[config.mk]
export PLATFORM = asap7
export DESIGN_NAME = truth_table_scanner
export DESIGN_NICKNAME = d
export VERILOG_FILES = /design/src/rtl/truth_table_scanner.sv
export SDC_FILE = /design/constraint.sdc
export NUM_CORES = 1
export LEC_CHECK = 0
export ABC_CLOCK_PERIOD_IN_PS = 320
export BUFFER_PORTS_ARGS = -buffer_cell BUFx2_ASAP7_75t_R
export CAP_MARGIN = 20
export CORE_MARGIN = 0.5
export CORE_UTILIZATION = 50
export CORNER = BC
export DETAILED_ROUTE_END_ITERATION = 8
export GPL_TIMING_DRIVEN = 0
export PLACE_DENSITY = 0.81
export SKIP_LAST_GASP = 1
export SLEW_MARGIN = 15
export SYNTH_ARGS = -nofsm -noshare
export SYNTH_HDL_FRONTEND = slang
export SYNTH_SLANG_ARGS = --single-unit
[constraint.sdc]
# times in ps, capacitances in fF
create_clock -name clk -period 320 [get_ports clk]
set_input_delay 16 -clock clk [delete_from_list [all_inputs] [get_ports clk]]
set_output_delay 16 -clock clk [all_outputs]
set_load 1 [all_outputs]
[src/rtl/truth_table_scanner.sv]
// rtl/truth_table_scanner.sv - scans all 16 vectors of a 4-input function and captures its truth table
// Optional comparator against a latched expected table: define SCAN_COMPARE_EN.
module truth_table_scanner #(
    parameter int unsigned SETTLE = 2
) (
    input  logic        clk,
    input  logic        rst,
    input  logic        start,
    input  logic        abort,
    input  logic        f,
    input  logic [15:0] expected,
    output logic        a,
    output logic        b,
    output logic        c,
    output logic        d,
    output logic        busy,
    output logic        done,
    output logic [15:0] truth_table,
    output logic [15:0] mismatch,
    output logic [4:0]  err_count
);

    typedef enum logic [1:0] {IDLE, HOLD, SAMPLE, DONE} state_t;

    // With no settle time each vector goes straight to its sample cycle.
    localparam state_t     VEC_START = (SETTLE == 0) ? SAMPLE : HOLD;
    localparam logic [7:0] SETTLE_C  = 8'(SETTLE);

    state_t      state, state_n;
    logic [3:0]  idx, idx_n;
    logic [7:0]  cnt, cnt_n;
    logic [15:0] tbl_n, mism_n, sampled, cmp;
    logic [4:0]  err_n;

    function automatic logic [4:0] popcount16(input logic [15:0] v);
        logic [4:0] n;
        n = '0;
        for (int i = 0; i < 16; i++) begin
            n = n + 5'(v[i]);
        end
        return n;
    endfunction

`ifdef SCAN_COMPARE_EN
    logic [15:0] exp_q;

    always_ff @(posedge clk) begin
        if (rst) begin
            exp_q <= '0;
        end else if (state == IDLE && start) begin
            exp_q <= expected;
        end
    end

    assign cmp = sampled ^ exp_q;
`else
    logic unused_expected;

    assign unused_expected = ^expected;
    assign cmp             = 16'h0000;
`endif

    always_comb begin
        state_n      = state;
        idx_n        = idx;
        cnt_n        = cnt;
        tbl_n        = truth_table;
        mism_n       = mismatch;
        err_n        = err_count;
        sampled      = truth_table;
        sampled[idx] = f;
        case (state)
            IDLE: begin
                if (start) begin
                    idx_n   = '0;
                    cnt_n   = SETTLE_C;
                    tbl_n   = '0;
                    mism_n  = '0;
                    err_n   = '0;
                    state_n = VEC_START;
                end
            end
            HOLD: begin
                if (abort) begin
                    state_n = IDLE;
                end else begin
                    cnt_n = cnt - 8'd1;
                    if (cnt <= 8'd1) begin
                        state_n = SAMPLE;
                    end
                end
            end
            SAMPLE: begin
                if (abort) begin
                    state_n = IDLE;
                end else begin
                    tbl_n = sampled;
                    if (idx == 4'd15) begin
                        // Comparison uses the table including the bit captured on this edge.
                        mism_n  = cmp;
                        err_n   = popcount16(cmp);
                        state_n = DONE;
                    end else begin
                        idx_n   = idx + 4'd1;
                        cnt_n   = SETTLE_C;
                        state_n = VEC_START;
                    end
                end
            end
            DONE: begin
                state_n = IDLE;
            end
            default: begin
                state_n = IDLE;
            end
        endcase
    end

    always_ff @(posedge clk) begin
        if (rst) begin
            state       <= IDLE;
            idx         <= '0;
            cnt         <= '0;
            truth_table <= '0;
            mismatch    <= '0;
            err_count   <= '0;
        end else begin
            state       <= state_n;
            idx         <= idx_n;
            cnt         <= cnt_n;
            truth_table <= tbl_n;
            mismatch    <= mism_n;
            err_count   <= err_n;
        end
    end

    assign {a, b, c, d} = idx;
    assign busy         = (state == HOLD) || (state == SAMPLE);
    assign done         = (state == DONE);

endmodule

======== Word-level counts from Yosys, hierarchy flattened ========
Cells that the tools add are included.
cells by class
  add/subtract/negate cells ............... 2
  magnitude comparators ................... 3
  equality and inequality tests ........... 10
  multiplexer cells ....................... 28
  reductions and logical operators ........ 10
operators with widths
  cell                                                                              count
  16-bit two-way mux                                                                4
  16-bit one-hot mux with 2 select lines                                            2
  8-bit two-way mux                                                                 4
  8-bit one-hot mux with 3 select lines                                             1
  16-bit bitwise mux                                                                1
  5-bit two-way mux                                                                 3
  4-bit two-way mux                                                                 3
  2-bit two-way mux                                                                 5
  2-bit inequality test, second input constant                                      5
  5-bit one-hot mux with 2 select lines                                             1
  8-bit by 1-bit less-or-equal comparator with 1-bit output, second input constant  1
  2-bit one-hot mux with 4 select lines                                             1
  4-bit one-hot mux with 2 select lines                                             1
  4-bit AND reduction                                                               2
  8-bit by 1-bit subtractor with 8-bit output, second input constant                1
  4-bit by 5-bit less-than comparator with 1-bit output, second input constant      1
  5-bit AND reduction                                                               1
  4-bit by 1-bit adder with 4-bit output, second input constant                     1
  1-bit demux with 4-bit select                                                     1
  2-bit == test, second input constant                                              2
  4-bit == test, second input constant                                              1
  4-bit by 1-bit >= comparator with 1-bit output, second input constant             1
  3-bit inequality test, second input constant                                      1
  3-bit AND reduction                                                               1
  8 further kinds                                                                   8
word-level totals
  flip-flop bits (word level) ............. 51
  bits of input ports ..................... 21
  output and inout port bits .............. 43
  logic and storage cells ................. 59

======== Logic depth before layout (Yosys ltp) ========
Gate-level depths: netlist (run 1).
  word-level depth ........................ 7
  mapped depth ............................ 7
  gate-level depth less buffers ........... 5

======== Worst setup path after synthesis (run 1) ========
Ideal clock, no wire load.
  kind .................................... reg2reg
  start ................................... reg idx[1]
  end ..................................... reg cnt[1]
  setup time .............................. 15.3 ps
  arrival time ............................ 161.5 ps
  data required time ...................... 304.7 ps
  setup slack ............................. 143.2 ps
  stages on the path, launching flop included .. 8
  buffers on the path ..................... 2
  clock period less this slack ............ 176.8 ps
  path through ............................ DFFHQNx1 -> BUFx6f -> OR4x1 -> AND4x1 -> OR2x2 -> BUFx6f -> NAND2x1 -> AO32x2
on the way
  longest elaborated chain between the ends .. 3
RTL lines
  element                                 line  source
  start: declaration                      30    logic [3:0] idx, idx_n;
  start signal: assignment                129   idx <= idx_n;
  4-bit == test                           98    if (idx == 4'd15) begin
  2-bit inequality test (no source line)  n/a
  5-bit AND reduction (no source line)    n/a
  end signal: assignment                  130   cnt <= cnt_n;
  end: declaration                        31    logic [7:0] cnt, cnt_n;
Every way passes these cells.
A chain may end at the register's enable or synchronous reset.

======== Worst setup path after layout (run 1) ========
  start ................................... reg state[1]
  end ..................................... out done
on the way
  longest elaborated chain between the ends .. 1
RTL lines
  element                   line  source
  start: declaration        29    state_t state, state_n;
  start signal: assignment  128   state <= state_n;
  2-bit == test             139   assign done = (state == DONE);
  end: declaration          17    output logic done,
Every way passes these cells.

==> results of run 1 <==
==> routing by layer <==
metal | vias up | wire [µm]
M3 | 118 | 196
M4 | 30 | 40
M1 | 824 | -
M2 | 966 | 181
M6 | 0 | 0
M5 | 0 | 22
M7 | - | 0
==> cell type report <==
class,count,share of cell area
Buffer,31,0.0785
Clock buffer,7,0.0166
Inverter,25,0.0357
Multi-Input combinational cell,142,0.443
Sequential cell,30,0.285
Tap cell,52,0.0495
Tie cell,21,0.0300
Timing Repair Buffer,26,0.0618
==> cells by family after synthesis <==
family	count (synthesis)	share of synthesized area
xor gates and xnor gates	1	0.00620
buffers and inverters	56	0.135
DFF	30	0.338
and+or+nand+nor	71	0.249
AOI/OAI and AO/OA	70	0.270
other	1	0.00169
==> synthesized netlist by cell type (all sizes together), types with 5 or more instances <==
library cell,count
AOI21,19
AND4,6
AND2,13
AO21,35
INV,25
BUF,31
OR3,5
NAND2,17
NOR2,11
DFFHQN,30
AND3,10
OR2,5
OA21,12
==> critical path: stages, from the launching register on <==
cell	delay (ps)
DFFHQNx1	50
BUFx2	28
BUFx2	29
NOR2x1	13
BUFx2	16
==> through the flow <==
stage	area, µm²	cells
detailed placement	30.2	327
finish	30.7	334
global placement	30.2	327
CTS	30.7	334
global route	30.7	334
floorplan	26.7	249
==> flip-flops by register name (all words and copies together), names as in the netlist <==
| register | count |
|---|---|
| cnt | 8 |
| idx | 4 |
| truth_table | 16 |
| state | 2 |
==> how the worst min path moves through the flow <==
stage	slack, ps	cells past startpoint	to
3_3_place_gp	45	2	truth_table[6]
4_1_cts	8	3	state[1]
2_1_floorplan	29	2	state[1]
5_1_grt	8	3	state[1]
3_5_place_dp	46	2	truth_table[7]
6_report	9	3	state[1]
==> layout by cell type (no fill, tap or decap), types with 2 or more instances in the layout <==
| cell | Yosys | routed |
|---|---|---|
| OA21x2 | 12 | 12 |
| TIELOx1 | 1 | 21 |
| NAND2x1 | 17 | 17 |
| AND2x2 | 13 | 13 |
| NOR2x1 | 11 | 11 |
| AOI21x1 | 19 | 19 |
| AND3x1 | 10 | 10 |
| DFFHQNx1 | 30 | 30 |
| OR2x2 | 5 | 5 |
| BUFx2 | 29 | 62 |
| OR4x1 | 2 | 2 |
| OR3x1 | 5 | 5 |
| AND4x1 | 6 | 6 |
| BUFx6f | 2 | 2 |
| AO32x1 | 2 | 2 |
| AO21x1 | 35 | 35 |
| INVx1 | 25 | 25 |
==> power by group through the flow <==
stage	combinational [mW]	clock (mW)	sequential [mW]
3_3_place_gp	0.0647	0	0.157
5_1_grt	0.0682	0.0804	0.152
3_5_place_dp	0.0651	0	0.157
6_report	0.0655	0.0751	0.152
2_1_floorplan	0.0584	0	0.157
4_1_cts	0.0652	0.0757	0.152
==> results.json, run 1 <==
{
  "clock.fmax_mhz": 5250,
  "cts_resized": 0,
  "ant_nets": 0,
  "hold_viol_final": 0,
  "period_minus_slack_ps": 190,
  "utilization": 0.613,
  "p_sw_frac": 0.289,
  "ys_ff_latch": 30,
  "grt_pass1_wl_um": 732,
  "period_share": 0.595,
  "cts_tree": "built",
  "p_leak_nw": 19.5,
  "drc": 0,
  "portBuffers": 26,
  "internal_power_mw": 0.208,
  "total_power_mw": 0.292,
  "antenna_cells": 0,
  "fillCellCount": 300,
  "drtIter0Drc": 40,
  "clk_path_buf_depth": 2,
  "yosysTopAreaCellShare": 0.338,
  "holdCritStartpoint": "abort",
  "status": "finished, final reports clean",
  "start_kind": "flop",
  "htree_levels": 2,
  "skew_ps": 2.88,
  "hold_ws_ps": 8.77,
  "cp.arrival_ps": 174,
  "routed_wl_um": 439,
  "power_density_mw_per_mm2": 9530,
  "worstSkewPairLatency_ps": 36,
  "netlist_instances": 229,
  "use_m2": 0.199,
  "peakVddDrop_mv": 1.82,
  "avgSynthCellArea_um2": 0.113,
  "async_flop_share": 0,
  "drt-pass1-iter-count": 3,
  "p_seq_frac": 0.519,
  "io_pins": 64,
  "maxSlewHeadroom": 0.837,
  "layout.nets": 303,
  "vias": 1938,
  "setup_viol": 0,
  "root_buffer": "BUFx2",
  "clkSinkCount": 30,
  "r2r_setup_slack_ps": 134,
  "endpoint": "done",
  "tns_ps": 0,
  "synth.distinct_cells": 22,
  "p_clk_frac": 0.257,
  "r2r_start": "state[1]",
  "dieArea_um2": 67.1,
  "yosysTopAreaCell": "DFFHQNx1",
  "maxCapViolations": 0,
  "worstSetupPathType": "flop to output pin",
  "grt_max_degree": 11,
  "combPwrFrac": 0.224,
  "initial_core_util": 0.517,
  "globalRouteOverflowTotal": 0,
  "drive_above_1_share": 0.340,
  "drv_slew": 0,
  "wl_per_cell_um": 1.31,
  "reg2regPathDepth": 6,
  "cp-end-kind": "output pin",
  "yosysWarnings": 1,
  "die_h_um": 8.19,
  "m4_usage": 0.0240,
  "seq_area_frac_synth": 0.338,
  "coreArea_um2": 50.0,
  "cts_setup_buffers": 0,
  "fp-row-count": 26,
  "netlist_area_um2": 25.9,
  "grt_pass1_vias": 1759,
  "dpl.hpwl_um": 344,
  "fin_ws_ps": 130,
  "use_m3": 0.155,
  "cp_max_fo": 10,
  "avgViaCountPerCell": 5.80,
  "die_w_um": 8.19,
  "p_sw_mw": 0.0845,
  "post-place-ws_ps": 136,
  "worstMarginPinSlew_ps": 52.3,
  "r2r-end": "truth_table[1]",
  "place.gp.congestion": 0.500,
  "grt_usage": 0.0851,
  "holdBufCountCts": 0,
  "rsz0062_at_grt": "no",
  "crit_required_ps": 304,
  "seqCellArea_um2": 8.75,
  "synth_flop_cell": "DFFHQNx1",
  "cts_made_buffers": 5,
  "clk_pin_slew_ps": 20,
  "hp-class": "input port to flop",
  "syn_to_final_growth_pct": 18.5,
  "multi_input_area_um2": 13.6,
  "busiest_layer": "M2",
  "critPathLaunch": "state[1]",
  "synthTopCellsByArea": "DFFHQNx1 (34%), AO21x1 (12%), AOI21x1 (8.6%)"
}
Note: power is estimated with default switching activity, not from simulation.
==> run 2: changes to the inputs <==
ABC_AREA = 1   (was default)
ABC_CLOCK_PERIOD_IN_PS = 180   (was 320)
PLACE_DENSITY = 0.79   (was 0.81)
clock period = 180 ps   (was 320 ps; I/O delays follow)
==> run 2 against run 1 <==
Combinational power increased by 130%. Largest power group unchanged. Routed wire length is 13% higher. Sequential share of layout area shrank 5.4 points. Die area is 20% higher. Critical path depth up 1. Sequential cell count is the same.
==> results.json, run 2 <==
{
  "post-place-ws_ps": -17.7,
  "layout_commonest_cell": "BUFx2",
  "hp-class": "input port to flop",
  "synthTopCellsByCount": "NAND2x1 (49), INVx1 (37), NOR2x1 (36)",
  "maxSlewHeadroom": 0.844,
  "synth_flop_cell": "DFFHQNx1",
  "netlist_instances": 282,
  "period_minus_slack_ps": 173,
  "cts_made_buffers": 5,
  "fp-row-count": 29,
  "total_power_mw": 0.562,
  "globalRouteOverflowTotal": 0,
  "io_pins": 64,
  "p_leak_nw": 24.0,
  "root_buffer": "BUFx2",
  "grt_usage": 0.0847,
  "cp.arrival_ps": 164,
  "wl_m2_um": 191,
  "start_kind": "flop",
  "place_inst": 385,
  "multi_input_area_um2": 18.2,
  "instances_no_fill": 405,
  "drc": 0,
  "seq_area_frac_synth": 0.276,
  "syn_to_final_growth_pct": 19.8,
  "htree_levels": 2,
  "cp-end-kind": "output pin",
  "m4_length_um": 34,
  "seqCellArea_um2": 8.78,
  "ys_ff_latch": 30,
  "status": "finished, final reports clean",
  "synthTopCellsByArea": "DFFHQNx1 (28%), NAND2x1 (14%), AOI21x1 (12%)",
  "setup_viol": 0,
  "yosysTopAreaCell": "DFFHQNx1",
  "worstMarginPinSlew_ps": 49.9,
  "peakVddDrop_mv": 3.44,
  "grt_pass1_vias": 2085,
  "largest_reg_flops": 16,
  "hold_viol_final": 0,
  "grt_max_degree": 11,
  "worstSetupPathType": "flop to output pin",
  "portBuffers": 25,
  "grt_pass1_wl_um": 857,
  "dpl.hpwl_um": 387,
  "yosysTopAreaCellShare": 0.276,
  "synth.distinct_cells": 24,
  "cts_tree": "built",
  "routed_wl_um": 495,
  "yosysWarnings": 1,
  "vias": 2217,
  "yosysMostFrequentCell": "NAND2x1",
  "rsz0062_at_grt": "yes",
  "place.gp.congestion": 0.512,
  "avgSynthCellArea_um2": 0.113,
  "maxCapViolations": 0,
  "drive_above_1_share": 0.297,
  "clk_path_buf_depth": 2,
  "crit_required_ps": 171,
  "period_share": 0.962,
  "async_flop_share": 0,
  "die_h_um": 8.97,
  "drt-pass1-iter-count": 2,
  "clkSinkCount": 30,
  "power_density_mw_per_mm2": 14800,
  "top_regs": "truth_table x16, cnt x8, idx x4",
  "netlist_area_um2": 31.7,
  "skew_ps": 2.61,
  "coreArea_um2": 61.7,
  "final_cell_mix": "BUFx2 (61), NAND2x1 (49), INVx1 (37), NOR2x1 (36), AOI21x1 (32)",
  "layout.nets": 368,
  "die_w_um": 8.97,
  "fin_ws_ps": 6.82,
  "wl_per_cell_um": 1.22,
  "m3_length_um": 249,
  "cp_max_fo": 10,
  "antenna_cells": 0,
  "drv_slew": 0,
  "worstSkewPairLatency_ps": 37,
  "dieArea_um2": 80.4,
  "top_register": "truth_table",
  "ant_nets": 0,
  "initial_core_util": 0.514,
  "drtIter0Drc": 8,
  "clock.fmax_mhz": 5770,
  "clk_pin_slew_ps": 22,
  "avgViaCountPerCell": 5.47,
  "fillCellCount": 370
}
run 2: changes by cell type in the layout (fill, tap and decap cells not counted), sizes merged, moves of 8 or more:
| cell | previous run | this run |
|---|---|---|
| NAND2 | 17 | 50 |
| BUF | 64 | 80 |
| OAI21 | 1 | 20 |
| AOI21 | 19 | 32 |
| AND2 | 13 | 5 |
| AO21 | 35 | 9 |
| INV | 25 | 40 |
| OA21 | 12 | 2 |
| NOR2 | 11 | 42 |
run 2: what timing repair did:
| action | 4_1_cts | 5_1_grt |
|---|---|---|
| hold endpoints to repair | 5 | 0 |
| setup buffers | 3 | 7 |
| pin swaps | 1 | 4 |
| gates cloned | 0 | 0 |
| setup endpoints to repair | 17 | 19 |
| hold buffers | 3 | 0 |
| resized for setup | 4 | 3 |
run 2: report_power, final:
part | internal, mW | switching [mW] | total (mW)
Combinational | 0.0598 | 0.0930 | 0.153
Clock | 0.0578 | 0.0865 | 0.144
Sequential | 0.259 | 0.00617 | 0.265
run 2: kinds of logic (layout without fill, tap and decap cells):
logic type	Yosys count	after routing	synth area share
compound gates	63	63	0.222
xor+xnor	2	2	0.0101
buf+inv	75	120	0.151
flops	30	30	0.276
other cells	1	21	0.00138
simple gates	111	111	0.339
run 2: routing by layer:
metal  vias up  part of all wire  GRT usage
M6           0                 0          0
M7           -                 0          0
M4          31             0.069     0.0263
M5           0             0.042     0.0280
M2        1138              0.39      0.178
M1         953                 -          -
M3          95              0.50      0.177
run 2: final cells by class:
type | count | share of cell area
timing repair buffer | 38 | 0.0783
sequential | 30 | 0.231
inverter | 40 | 0.0491
tie | 21 | 0.0242
multi-input combinational | 176 | 0.478
buffer | 35 | 0.0809
clock buffer | 7 | 0.0146
tap | 58 | 0.0445
run 2: worst max-delay path: stages (launching register included):
cell and delay, ps:
DFFHQNx1 41, BUFx6f 16, BUFx4f 20, BUFx6f 21, NOR2x1 11, BUFx2 15
run 2: metrics by stage:
stage	util	setup TNS, ps	instance area [µm²]	hold WS (ps)
6_report	0.616	0	38.0	4.40
5_1_grt	0.616	-0.661	38.0	3.51
4_1_cts	0.605	-0.0185	37.3	2.84
3_5_place_dp	0.585	-160	36.1	26.8
3_3_place_gp	0.585	-130	36.1	26.8
2_1_floorplan	-	-6.69	32.6	19.9
run 2: worst paths after layout:
path	startpoint	endpoint	slack, ps	cells past startpoint
max	state[1]	done	7	5
min	start	idx[3]	4	4
max reg2reg	state[0]	truth_table[15]	8	6
min reg2reg	truth_table[8]	truth_table[8]	44	3
==> run 3: changes to the inputs <==
ABC_AREA = default   (was 1)
PLACE_DENSITY = 0.81   (was 0.79)
==> run 3 against run 2 <==
Via count down 12%. Sequential power up 2%. Critical endpoint is now cnt[1]. Global-route usage rose by 0.13 points. Largest cell class unchanged. Sequential cell count unchanged. Highest routed layer unchanged. Die area shrank 17%.
==> results.json, run 3 (synthesized netlist as in run 1, its figures left out) <==
{
  "crit_required_ps": 209,
  "m4_usage": 0.0240,
  "dpl.hpwl_um": 344,
  "fp-row-count": 26,
  "die_w_um": 8.19,
  "clock.fmax_mhz": 5610,
  "fin_area_um2": 31.2,
  "maxSlewHeadroom": 0.838,
  "tns_ps": 0,
  "grt_pass1_wl_um": 741,
  "ant_nets": 0,
  "drtIter0Drc": 26,
  "dieArea_um2": 67.1,
  "antenna_cells": 0,
  "hold_depth": 3,
  "avgViaCountPerCell": 5.73,
  "busiest_layer": "M2",
  "routed_wl_um": 445,
  "grt_max_degree": 11,
  "utilization": 0.624,
  "cts_made_buffers": 5,
  "wl_per_cell_um": 1.31,
  "instances_no_fill": 339,
  "period_share": 0.990,
  "coreArea_um2": 50.0,
  "cp_max_fo": 8,
  "cp.arrival_ps": 207,
  "cp-end-kind": "flop",
  "drc": 0,
  "cts_tree": "built",
  "hold_ws_ps": 2.51,
  "top_regs": "truth_table x16, cnt x8, idx x4",
  "globalRouteOverflowTotal": 0,
  "fin_ws_ps": 1.83,
  "place_inst": 327,
  "setup_viol": 0,
  "clkSinkCount": 30,
  "largest_reg_flops": 16,
  "hp-class": "input port to flop",
  "power_density_mw_per_mm2": 16700,
  "worstMarginPinSlew_ps": 51.7,
  "period_minus_slack_ps": 178,
  "io_pins": 64,
  "vias": 1944,
  "layout_commonest_cell": "BUFx2",
  "clk_pin_slew_ps": 20,
  "total_power_mw": 0.522,
  "dpl_cell_area_um2": 30.2,
  "reg2regPathDepth": 7,
  "place.gp.congestion": 0.500,
  "peakVddDrop_mv": 3.24,
  "portBuffers": 26,
  "maxCapViolations": 0,
  "use_m2": 0.201,
  "drive_above_1_share": 0.366,
  "syn_to_final_growth_pct": 20.8,
  "post-place-ws_ps": -3.52,
  "drt-pass1-iter-count": 3,
  "start_kind": "flop",
  "worstSetupPathType": "flop to flop",
  "use_m3": 0.157,
  "final_cell_mix": "BUFx2 (58), AO21x1 (35), DFFHQNx1 (28), INVx1 (24), TIELOx1 (21)",
  "top_register": "truth_table",
  "layout.nets": 308,
  "root_buffer": "BUFx2",
  "status": "finished, final reports clean",
  "p_leak_nw": 20.5,
  "die_h_um": 8.19,
  "clk_path_buf_depth": 2,
  "htree_levels": 2,
  "grt_pass1_vias": 1777,
  "grt_usage": 0.0860,
  "initial_core_util": 0.517,
  "drv_slew": 0,
  "skew_ps": 2.87,
  "fillCellCount": 302,
  "worstSkewPairLatency_ps": 36,
  "rsz0062_at_grt": "yes",
  "hold_viol_final": 0
}
[run 3: cell count changes in the layout (fill, tap and decap cells not counted), sizes merged, moves of 11 or more]
cell / delta
AOI21: -13
OAI21: -19
NOR2: -31
BUF: -11
INV: -15
AO21: +26
NAND2: -33
[run 3: metal layers]
metal / up-vias / routed length [µm]
M2: 972 / 186
M6: 0 / 0
M3: 108 / 196
M7: - / 0
M4: 30 / 40
M1: 834 / -
M5: 0 / 22
[run 3: what timing repair did]
action / CTS / global route
hold buffers: 0 / 0
setup buffers: 2 / 3
setup endpoints to repair: 12 / 17
pin swaps: 1 / 2
gates resized for setup: 4 / 5
cloned: 0 / 0
[run 3: power breakdown]
group	internal (mW)	total (mW)	switching [mW]
registers	0.262	0.270	0.00816
logic	0.0575	0.118	0.0607
clock network	0.0515	0.134	0.0820
total	0.371	0.522	0.151
[run 3: final timing paths]
check / slack (ps) / endpoint / start
worst max register to register: 2 / cnt[1] / idx[1]
worst max-delay path: 2 / cnt[1] / idx[1]
worst min-delay path: 3 / state[1] / abort
worst min register to register: 46 / truth_table[8] / truth_table[8]
[run 3: final cells by class]
class                   count  area [µm²]  area share
plain buffers              31        2.49      0.0798
clock buffers               7       0.510      0.0163
inverters                  25        1.11      0.0355
multi-input cells         142        13.6       0.435
flip-flops and latches     30        8.78       0.281
well taps                  52        1.52      0.0485
tie cells                  21       0.919      0.0294
repair buffers             31        2.33      0.0747
[run 3: worst max-delay path, stage by stage (launching register included)]
cell and delay [ps]:
DFFHQNx1 40, BUFx6f 15, OR4x1 33, AND4x1 19, OR2x2 18, BUFx6f 15
NAND2x1 8, AO32x2 22
